$ cat config.mk
export PLATFORM = ihp-sg13g2
export DESIGN_NAME = seg_scan_driver
export DESIGN_NICKNAME = d
export VERILOG_FILES = /design/src/rtl/seg_scan_driver.sv
export SDC_FILE = /design/constraint.sdc
export NUM_CORES = 1
export LEC_CHECK = 0
export ABC_AREA = 1
export BUFFER_PORTS_ARGS = -buffer_cell sg13g2_buf_2
export CORE_MARGIN = 20
export CORE_UTILIZATION = 42
export CTS_BUF_LIST = sg13g2_buf_8
export DETAILED_ROUTE_END_ITERATION = 8
export GPL_TIMING_DRIVEN = 0
export HOLD_SLACK_MARGIN = 0.15
export PLACE_DENSITY_LB_ADDON = 0.12
export SLEW_MARGIN = 20
export SYNTH_ARGS = -nofsm -noshare
export SYNTH_HDL_FRONTEND = slang
export SYNTH_SLANG_ARGS = --single-unit
$ cat constraint.sdc
create_clock -name clk -period 3.3 [get_ports clk]
set_input_delay 0.66 -clock clk [delete_from_list [all_inputs] [get_ports clk]]
set_output_delay 0.66 -clock clk [all_outputs]
set_load 0.005 [all_outputs]
$ cat src/rtl/seg_scan_driver.sv
// Time-multiplexed N-digit common-anode 7-segment driver with a shadow/display
// register pair that commits only at frame boundaries.
module seg_scan_driver #(
  parameter int DIGITS      = 4,
  parameter int REFRESH_DIV = 50000,
  parameter int BLANK_CYC   = 500
) (
  input  logic                  clk,
  input  logic                  rst,
  input  logic                  load,
  input  logic [4*DIGITS-1:0]   value,
  input  logic [DIGITS-1:0]     dp,
  input  logic                  hex_mode,
  input  logic                  lz_en,
  output logic [7:0]            seg,
  output logic [DIGITS-1:0]     an,
  output logic                  frame_tick,
  output logic                  pending
);

  localparam int CNT_W = $clog2(REFRESH_DIV);
  localparam int IDX_W = (DIGITS > 1) ? $clog2(DIGITS) : 1;
  localparam logic [CNT_W-1:0] CNT_LAST = CNT_W'(REFRESH_DIV - 1);
  localparam logic [CNT_W-1:0] CNT_LIT  = CNT_W'(BLANK_CYC);
  localparam logic [IDX_W-1:0] IDX_LAST = IDX_W'(DIGITS - 1);
  localparam logic [6:0]       BLANK    = 7'b1111111;

  typedef struct packed {
    logic [4*DIGITS-1:0] value;
    logic [DIGITS-1:0]   dp;
    logic                hex_mode;
    logic                lz_en;
  } disp_t;

  disp_t              shadow_q, disp_q, load_w;
  logic [CNT_W-1:0]   cnt_q, cnt_d;
  logic [IDX_W-1:0]   idx_q, idx_d;
  logic               pending_q, frame_end_q, frame_tick_q;
  logic [7:0]         seg_q, seg_d;
  logic [DIGITS-1:0]  an_q, an_d;
  logic               frame_end;
  logic [DIGITS-1:0]  lz_blank;
  logic               zero_run;
  logic [3:0]         sel_nib;
  logic               sel_dp, sel_lz;

  function automatic logic [6:0] glyph(input logic [3:0] code, input logic hex);
    case (code)
      4'h0:    glyph = 7'b1000000;
      4'h1:    glyph = 7'b1111001;
      4'h2:    glyph = 7'b0100100;
      4'h3:    glyph = 7'b0110000;
      4'h4:    glyph = 7'b0011001;
      4'h5:    glyph = 7'b0010010;
      4'h6:    glyph = 7'b0000010;
      4'h7:    glyph = 7'b1111000;
      4'h8:    glyph = 7'b0000000;
      4'h9:    glyph = 7'b0010000;
      4'hA:    glyph = hex ? 7'b0001000 : BLANK;
      4'hB:    glyph = hex ? 7'b0000011 : BLANK;
      4'hC:    glyph = hex ? 7'b1000110 : BLANK;
      4'hD:    glyph = hex ? 7'b0100001 : BLANK;
      4'hE:    glyph = hex ? 7'b0000110 : BLANK;
      default: glyph = hex ? 7'b0001110 : BLANK;
    endcase
  endfunction

  assign load_w    = {value, dp, hex_mode, lz_en};
  assign frame_end = (idx_q == IDX_LAST) && (cnt_q == CNT_LAST);

  // NOTE: every always_comb output gets a default first so no latch is inferred.
  always_comb begin
    cnt_d = cnt_q + 1'b1;
    idx_d = idx_q;
    if (cnt_q == CNT_LAST) begin
      cnt_d = '0;
      idx_d = (idx_q == IDX_LAST) ? '0 : idx_q + 1'b1;
    end
  end

  // Leading-zero blanking scans down from the top digit; digit 0 is never blanked.
  // NOTE: blocking assignments are correct here: zero_run is a running value within one evaluation.
  always_comb begin
    zero_run = 1'b1;
    lz_blank = '0;
    for (int i = DIGITS - 1; i >= 1; i--) begin
      zero_run    = zero_run & (disp_q.value[4*i +: 4] == 4'h0);
      lz_blank[i] = disp_q.lz_en & zero_run;
    end
  end

  always_comb begin
    sel_nib = 4'h0;
    sel_dp  = 1'b0;
    sel_lz  = 1'b0;
    an_d    = '1;
    seg_d   = 8'hFF;
    for (int i = 0; i < DIGITS; i++) begin
      if (idx_q == IDX_W'(i)) begin
        sel_nib = disp_q.value[4*i +: 4];
        sel_dp  = disp_q.dp[i];
        sel_lz  = lz_blank[i];
      end
    end
    if (cnt_q >= CNT_LIT) begin
      for (int i = 0; i < DIGITS; i++) an_d[i] = (idx_q != IDX_W'(i));
      seg_d = {~sel_dp, sel_lz ? BLANK : glyph(sel_nib, disp_q.hex_mode)};
    end
  end

  // NOTE: sequential state uses non-blocking assignments so all registers update together.
  always_ff @(posedge clk or posedge rst) begin
    if (rst) begin
      cnt_q        <= '0;
      idx_q        <= '0;
      shadow_q     <= '0;
      disp_q       <= '0;
      pending_q    <= 1'b0;
      frame_end_q  <= 1'b0;
      frame_tick_q <= 1'b0;
      seg_q        <= 8'hFF;
      an_q         <= '1;
    end else begin
      cnt_q        <= cnt_d;
      idx_q        <= idx_d;
      seg_q        <= seg_d;
      an_q         <= an_d;
      // frame_tick lines up with the first blanked output of digit 0.
      frame_end_q  <= frame_end;
      frame_tick_q <= frame_end_q;
      if (load) shadow_q <= load_w;
      if (frame_end && load)           disp_q <= load_w;
      else if (frame_end && pending_q) disp_q <= shadow_q;
      if (frame_end)  pending_q <= 1'b0;
      else if (load)  pending_q <= 1'b1;
    end
  end

  assign seg        = seg_q;
  assign an         = an_q;
  assign frame_tick = frame_tick_q;
  assign pending    = pending_q;

endmodule

==> results.toml, run 1 <==
[sta]
drv_fanout = 1
setup-violations-final = 0
fmax_mhz = 579.7
skew_ns = 0.005624
relSlewSlack = 0.8529
drv_slew = 0
tightestPinTransition_ns = 0.3689
tns_ns = 0
rsz0062_at_grt = "no"
hold_viol = 0
post-route-period-util = 0.5227
setup_ws_ns = 1.575
hold_ws_ns = 0.1947
period_needed_ns = 1.725

[yosys]
synth_nets = 409
syn_area_mm2 = 0.006501
synthMuxAreaShare = 0.06140
syn_avg_cell_area_um2 = 16.93
ys_types = 26
seq_area_frac_synth = 0.5802
ys_seq_elements = 77
synth_compound_area_frac = 0.05999
synth-xor-area-share = 0.01786
synthSimpleGateAreaFrac = 0.2160
synth_comb_area_leader = "simple AND/OR/NAND/NOR gates"
yosysWarnings = 1
syn_inst = 384

[worst_setup_path]
cp_cell_sequence = "nand2_2 > nor2_2 > nand2_2 > nor4_2 > nand2_2 > a21oi_2 > buf_8 > buf_1 > nand2_2 > o21ai_1"
cp-start-kind = "register"
critPathKind = "register to register"
r2r-end = "disp_q[15]"
rrSetupSlack_ns = 1.57
cp.arrival_ns = 1.82
required_ns = 3.40
critPathSlowestCell = "nor4_2"
path_delay_family = "simple AND/OR/NAND/NOR gates"
max_stage_delay_ns = 0.35
crit_buf_inv = 2
end_kind = "register"
r2r_start = "cnt_q[0]"
ff2ff_path_depth = 10
crit_top_cell = "nand2_2"
critPathMaxFanout = 8

[pwr]
power_mw = 1.996
power_density_mw_per_mm2 = 270.0
vdd_drop_max_v = 0.004193
p_leak_nw = 507.8

[finish]
drive_above_1_share = 0.1652
area_growth_syn_to_layout_pct = 13.70
fin_nets = 484
final_cell_count_no_fill = 460
stdcell_area_mm2 = 0.007392
fill_cells = 878
post-route-util = 0.4935
antenna_cells = 0

[placement]
dpl_worst_slack_ns = 1.548
place_congestion = 0.4780
dp_cells = 440
placed_cell_area_mm2 = 0.006975
dp_hpwl_um = 8156
port_buffers = 37

[flow_run]
maxCapViolCount = 0

[clock_network]
cts_buffers = 17
clock_path_buffers = 2
h-tree-depth = 4
ctsHoldBuffers = 0
cts_setup_buffers = 0
clkLatencyLatePin_ns = 0.22
cts_tree = "built"
cts_root_buf = "buf_8"
clock_sinks = 77
clkTransAtPathRegs_ns = 0.03
cts_resized = 0

[floorplan]
num_io_pins = 39
die_area_mm2 = 0.02703
num_tap_cells = 0
rows = 32
initial_core_util = 0.4340
die-width_um = 164.4
die_y_um = 164.4
core-area_mm2 = 0.01498

[routing]
viasPerCell = 5.659
drc_errors = 0
detail-route-antenna-nets = 0
routed-via-count = 2603
drt_iter0_drc = 111
drt_pass1_iterations = 4
routed_wl_um = 10610
wl_per_cell_um = 23.07

[global_route]
grt_pass1_vias = 2784
grt_max_degree = 17
grt_overflow_total = 0
grt_util_all_layers = 0.05686
grt_pass1_wl_um = 17010
antenna_found_initial = 0

[min_path]
whs_path_depth = 0
min_path_type = "register to register"
whs_endpoint = "frame_tick"
holdCritStartpoint = "frame_end_q"

[status]
status = "finished, violations left"
violations = "max-fanout violations"
-- power breakdown --
part / switching, mW / internal, mW / total [mW]
clock: 0.237 / 0.377 / 0.614
sequential: 0.00906 / 1.29 / 1.30
combinational: 0.0443 / 0.0366 / 0.0809
-- flip-flops by register name, summed over array words and instances, names as in the netlist --
name         flops
an               4
cnt_q           16
disp_q          22
frame_end_q      1
frame_tick       1
idx_q            2
pending          1
seg              8
shadow_q        22
-- worst register-to-register path: stages, from the launching register on --
cell and delay [ns]:
dfrbpq_1 0.20, nand2_2 0.09, nor2_2 0.08, nand2_2 0.10
nor4_2 0.35, nand2_2 0.14, a21oi_2 0.16, buf_8 0.12
buf_1 0.21, nand2_2 0.09, o21ai_1 0.05
-- cells in the mapped netlist --
cell	instances	area, um2
a21oi_1	10	90.72
a21oi_2	1	14.52
a22oi_1	2	21.70
and2_1	1	9.072
buf_1	3	21.77
buf_2	2	18.14
buf_8	2	47.17
dfrbpq_1	77	3772
inv_1	61	332.0
mux2_1	22	399.2
nand2_1	59	428.2
nand2_2	13	141.5
nand2b_1	3	27.22
nand3_1	15	136.1
nand3b_1	1	12.70
nand4_1	6	65.32
nor2_1	40	290.3
nor2_2	1	10.89
nor2b_1	10	90.72
nor3_1	14	127.0
nor3_2	2	32.66
nor4_1	1	10.89
nor4_2	1	21.77
o21ai_1	29	263.1
xnor2_1	7	101.6
xor2_1	1	14.52
-- cell usage in the layout, fill, tap and decap left out, types with 13 or more instances in the layout --
master    instances
mux2_1           22
buf_1            22
inv_1            64
nand3_1          15
dfrbpq_1         77
buf_8            19
nand2_2          13
o21ai_1          29
buf_2            39
nor3_1           14
nand2_1          59
nor2_1           40
-- cell type report --
type | instances | area (um2) | share of cell area
sequential | 77 | 3772 | 0.5103
buffer | 7 | 87.09 | 0.01178
timing repair buffer | 56 | 473.6 | 0.06406
clock buffer | 17 | 401.0 | 0.05425
inverter | 61 | 332.0 | 0.04492
clock inverter | 3 | 16.33 | 0.002209
multi-input combinational | 239 | 2310 | 0.3125
-- per-layer routing --
| layer | track usage | wire [um] | up-vias |
|---|---|---|---|
| Metal5 | 0 | 0 | - |
| Metal3 | 0.09268 | 4861 | 27 |
| Metal2 | 0.1401 | 5562 | 1136 |
| Metal1 | - | - | 1440 |
| Metal4 | 0 | 188 | 0 |
-- worst max path at each step --
stage	depth (start not counted)	slack [ns]	startpoint	end
final	10	1.57	cnt_q[0]	disp_q[15]
after CTS	10	1.54	cnt_q[0]	disp_q[15]
after detailed placement	10	1.55	cnt_q[0]	disp_q[15]
after floorplan	1	1.09	rst	an[0]
after global placement	2	0.52	rst	shadow_q[3]
after global routing	10	1.41	cnt_q[0]	disp_q[15]
-- cells by family (layout without fill, tap and decap cells) --
kind of cell,Yosys count,count (layout)
AND/OR/NAND/NOR,167,167
XOR/XNOR,8,8
buffers and inverters,68,144
AO/OA/AOI/OAI,42,42
multiplexers,22,22
flip-flops,77,77
No activity file was read; power rests on OpenSTA's default activity.
==> inputs of run 2 (changes only) <==
==> constraint.sdc (replaced) <==
create_clock -name clk -period 1.5 [get_ports clk]
set_input_delay 0.3 -clock clk [delete_from_list [all_inputs] [get_ports clk]]
set_output_delay 0.3 -clock clk [all_outputs]
set_load 0.005 [all_outputs]
==> run 2 against run 1 <==
Against the previous run:
- the flow still finishes with violations (max-fanout violations)
- final area rose by 2.6%
- sequential share of layout area shrank 1.3 points
- register-to-register slack got worse by 1.5 ns
- worst hold slack lost 0.0018 ns
- clock power grew 120%
- total power is 120% higher
- critical path type unchanged
- highest routed layer unchanged
==> results.toml, run 2 (synthesis results as in run 1) <==
[status]
status = "finished, violations left"
violations = "max-fanout violations"

[worst_setup_path]
end_kind = "register"
critPathKind = "register to register"
required_ns = 1.60
ff2ff_path_depth = 10
r2r_start = "cnt_q[11]"
cp.arrival_ns = 1.51
r2r-end = "disp_q[8]"
critPathMaxFanout = 8
rrSetupSlack_ns = 0.09
cp-start-kind = "register"

[placement]
place_congestion = 0.4858
port_buffers = 37
dpl_worst_slack_ns = -0.2540
dp_cells = 440
dp_hpwl_um = 8242

[finish]
layout_commonest_cell = "dfrbpq_1"
multi_input_area_mm2 = 0.002366
final_cell_mix = "dfrbpq_1, inv_1, nand2_1"
antenna_cells = 0
post-route-util = 0.5064
seqCellArea_mm2 = 0.003774
fill_cells = 900
area_growth_syn_to_layout_pct = 16.69
fin_nets = 497
reg_top3 = "disp_q (22), shadow_q (22), cnt_q (16)"
final_cell_count_no_fill = 473
drive_above_1_share = 0.2093

[clock_network]
clock_sinks = 77
h-tree-depth = 4
cts_tree = "built"
clock_path_buffers = 2
cts_root_buf = "buf_8"
clkLatencyLatePin_ns = 0.23
ctsHoldBuffers = 0
cts_buffers = 17
clkTransAtPathRegs_ns = 0.03

[sta]
drv_slew = 0
period_needed_ns = 1.409
drv_fanout = 1
setup-violations-final = 0
rsz0062_at_grt = "yes"
hold_ws_ns = 0.1929
skew_ns = 0.005116
tightestPinTransition_ns = 0.2412
relSlewSlack = 0.9038
fmax_mhz = 709.8
setup_ws_ns = 0.09125
hold_viol = 0
post-route-period-util = 0.9392

[global_route]
antenna_found_initial = 0
grt_overflow_total = 0
grt_pass1_vias = 2938
grt_max_degree = 17
grt_pass1_wl_um = 17780
grt_util_all_layers = 0.05849

[routing]
wl_per_cell_um = 23.64
viasPerCell = 5.761
routed-via-count = 2725
drt_iter0_drc = 135
drt_pass1_iterations = 4
detail-route-antenna-nets = 0
routed_wl_um = 11180
drc_errors = 0

[floorplan]
initial_core_util = 0.4340
die-width_um = 164.4
die_y_um = 164.4
core-area_mm2 = 0.01498
num_io_pins = 39
die_area_mm2 = 0.02703
num_tap_cells = 0
rows = 32

[min_path]
holdCritStartpoint = "frame_end_q"
whs_endpoint = "frame_tick"
min_path_type = "register to register"
whs_path_depth = 0

[pwr]
vdd_drop_max_v = 0.01649
power_mw = 4.409
p_leak_nw = 494.7
power_density_mw_per_mm2 = 581.2

[flow_run]
maxCapViolCount = 0
-- run 2: changes by cell type in the layout (fill, tap and decap cells not counted), moves of 2 or more --
cell / before / now
nor2_1: 40 / 30
nor2_2: 1 / 11
buf_1: 22 / 30
inv_1: 64 / 60
inv_2: 0 / 4
buf_2: 39 / 41
buf_4: 0 / 2
-- run 2: report_power, final --
| part | switching [mW] | internal (mW) |
|---|---|---|
| clock network | 0.535 | 0.829 |
| registers | 0.0193 | 2.84 |
| logic | 0.101 | 0.0821 |
| total | 0.655 | 3.75 |
-- run 2: what timing repair did --
item | in CTS | in global routing
cloned | 0 | 0
setup buffers | 1 | 12
hold endpoints to repair | 0 | 0
pin swaps | 2 | 6
setup endpoints to repair | 25 | 24
gates resized for setup | 8 | 16
-- run 2: area by class of cell --
type,count,share of cell area
clock inverter,3,0.002153
sequential,77,0.4975
clock buffer,17,0.05286
multi-input combinational,239,0.3119
inverter,61,0.04473
buffer,7,0.01148
timing repair buffer,69,0.07941
-- run 2: worst max-delay path: stages (launching register included) --
cell and delay [ns]:
dfrbpq_1 0.19, inv_2 0.05, nand4_1 0.14, buf_4 0.12, nor4_2 0.20, nand2_2 0.12, a21oi_2 0.15, buf_8 0.11
buf_4 0.10, nand2_1 0.06, o21ai_1 0.04
-- run 2: stage by stage --
stage	area [um2]	TNS (ns)
finish	7586	0
global route	7586	-0.1191
CTS	7435	0
detailed placement	6976	-3.716
global placement	6838	-0.5396
floorplan	6503	0
-- run 2: layer usage --
layer   vias to the layer above  global-route usage  routed length [um]
Metal5                        -                   0                   0
Metal3                       34             0.09740                5160
Metal1                     1469                   -                   -
Metal2                     1222              0.1406                5812
Metal4                        0           0.0008519                 207
-- run 2: worst max path at each step --
stage | cells after the start | endpoint | from | slack [ns]
2_1_floorplan | 9 | disp_q[10] | cnt_q[0] | 0.26
3_3_place_gp | 2 | shadow_q[2] | rst | -0.03
3_5_place_dp | 10 | disp_q[15] | cnt_q[0] | -0.25
4_1_cts | 11 | seg[5] | idx_q[0] | 0.01
5_1_grt | 12 | seg[3] | idx_q[1] | -0.03
6_report | 10 | disp_q[8] | cnt_q[11] | 0.09
==> inputs of run 3 (changes only) <==
--- a/config.mk
+++ b/config.mk
@@ -6,11 +6,11 @@
 export NUM_CORES = 1
 export LEC_CHECK = 0
 export ABC_AREA = 1
-export BUFFER_PORTS_ARGS = -buffer_cell sg13g2_buf_2
 export CORE_MARGIN = 20
 export CORE_UTILIZATION = 42
 export CTS_BUF_LIST = sg13g2_buf_8
 export DETAILED_ROUTE_END_ITERATION = 8
+export DONT_BUFFER_PORTS = 1
 export GPL_TIMING_DRIVEN = 0
 export HOLD_SLACK_MARGIN = 0.15
 export PLACE_DENSITY_LB_ADDON = 0.12
==> run 3 against run 2 <==
Against the previous run:
- the flow still finishes with violations (max-fanout violations)
- count of clock-buffer cells in the layout unchanged
- global-route usage decreased by 0.10 points
- die area unchanged
- critical path type unchanged
- maximum frequency decreased by 0.24%
- worst setup slack got worse by 0.0034 ns
- sequential share of layout area increased by 2.3 points
- core utilization decreased by 2.2 points
- final cell count decreased by 8.0%
- largest cell class unchanged
- register-to-register slack about the same
- first-iteration DRC count decreased by 24%
- critical endpoint is now disp_q[15]
- non-clock buffer count decreased by 38
==> results.toml, run 3 (synthesis results as in run 1) <==
[worst_setup_path]
critPathMaxFanout = 8
critPathKind = "register to register"
max_stage_delay_ns = 0.23
crit_top_cell = "nand2_2"
cp-start-kind = "register"
required_ns = 1.60
cp_cell_sequence = "nand2_2 > nor2_2 > nand2_2 > nor4_2 > nand2_2 > a21oi_2 > buf_8 > buf_4 > nand2_2 > o21ai_1"
end_kind = "register"
cp.arrival_ns = 1.51
critPathSlowestCell = "nor4_2"

[placement]
port_buffers = 0
place_congestion = 0.4878
dp_hpwl_um = 8130
dpl_worst_slack_ns = -0.2314

[sta]
drv_slew = 0
hold_ws_ns = 0.1937
setup-violations-final = 0
tightestPinTransition_ns = 0.2422
hold_viol = 0
relSlewSlack = 0.9034
post-route-period-util = 0.9414
drv_fanout = 1
skew_ns = 0.004468
fmax_mhz = 708.2
period_needed_ns = 1.412
setup_ws_ns = 0.08790

[clock_network]
h-tree-depth = 4
clkLatencyLatePin_ns = 0.22
clock_path_buffers = 2
clock_sinks = 77
cts_tree = "built"
ctsHoldBuffers = 0
cts_root_buf = "buf_8"
clkTransAtPathRegs_ns = 0.03
cts_buffers = 17

[flow_run]
maxCapViolCount = 0

[pwr]
p_leak_nw = 517.3
vdd_drop_max_v = 0.01625
power_density_mw_per_mm2 = 602.5

[global_route]
grt_overflow_total = 0
grt_pass1_vias = 2718
grt_pass1_wl_um = 16980
grt_max_degree = 17
antenna_found_initial = 0
grt_util_all_layers = 0.05749

[floorplan]
core-area_mm2 = 0.01498
num_tap_cells = 0
die-width_um = 164.4
rows = 32
die_y_um = 164.4
num_io_pins = 39
die_area_mm2 = 0.02703
initial_core_util = 0.4340

[finish]
drive_above_1_share = 0.1425
fin_nets = 459
area_growth_syn_to_layout_pct = 11.69
layout_commonest_cell = "dfrbpq_1"
antenna_cells = 0
reg_top3 = "disp_q (22), shadow_q (22), cnt_q (16)"
final_cell_mix = "dfrbpq_1, inv_1, nand2_1"
post-route-util = 0.4847

[routing]
wl_metal2_um = 5538
metal4_length_um = 147
viasPerCell = 5.908
routed-via-count = 2570
routed_wl_um = 10800
detail-route-antenna-nets = 0
dr_wl_metal3_um = 5114
drc_errors = 0
wl_per_cell_um = 24.83
drt_pass1_iterations = 4
drt_iter0_drc = 102

[min_path]
min_path_type = "register to register"

[status]
status = "finished, violations left"
violations = "max-fanout violations"
## run 3: stage by stage
step                cell area [um2]  setup TNS [ns]  power (mW)  cells
floorplan                      6503               0       3.000    384
global placement               6503               0       3.034    384
detailed placement             6633          -3.282       3.044    402
CTS                            7102               0       4.414    424
global route                   7261        -0.02166       4.514    435
finish                         7261               0       4.375    435
## run 3: metal layers
layer   up-vias  GRT usage  share of wire
Metal1     1396          -              -
Metal2     1148     0.1348           0.51
Metal3       26    0.09898           0.47
Metal4        0          0          0.014
Metal5        -          0              0
## run 3: worst paths after layout
path                             start     endpoint  slack [ns]  depth (start not counted)
setup / recovery              cnt_q[0]   disp_q[15]        0.09                         10
hold / removal             frame_end_q   frame_tick        0.19                          0
setup reg to reg              cnt_q[0]   disp_q[15]        0.09                         10
hold reg to reg            frame_end_q   frame_tick        0.19                          0
max in group asynchronous          rst   disp_q[18]        0.50                          4
min in group asynchronous          rst  shadow_q[5]        0.44                          2
## run 3: what timing repair did
item,in CTS,in global routing
setup buffers,2,11
pin swaps,2,6
setup endpoints to repair,23,24
gates resized for setup,10,18
## run 3: where the power goes
| group | switching (mW) | total (mW) | internal, mW |
|---|---|---|---|
| Sequential | 0.0194 | 2.86 | 2.84 |
| Clock | 0.522 | 1.35 | 0.829 |
| Combinational | 0.0947 | 0.161 | 0.0661 |
## run 3: critical path: cells and delay by family, from the launching register on
family | cells | cell delay, ns
compound gates | 2 | 0.18
buf+inv | 2 | 0.24
flops | 1 | 0.21
simple gates | 6 | 0.66
## run 3: area by class of cell
type	count	area [um2]
Fill cell	881	7718
Sequential cell	77	3778
Multi-Input combinational cell	239	2362
Clock buffer	17	401.0
Inverter	61	339.3
Timing Repair Buffer	31	263.1
Buffer	7	101.6
Clock inverter	3	16.33
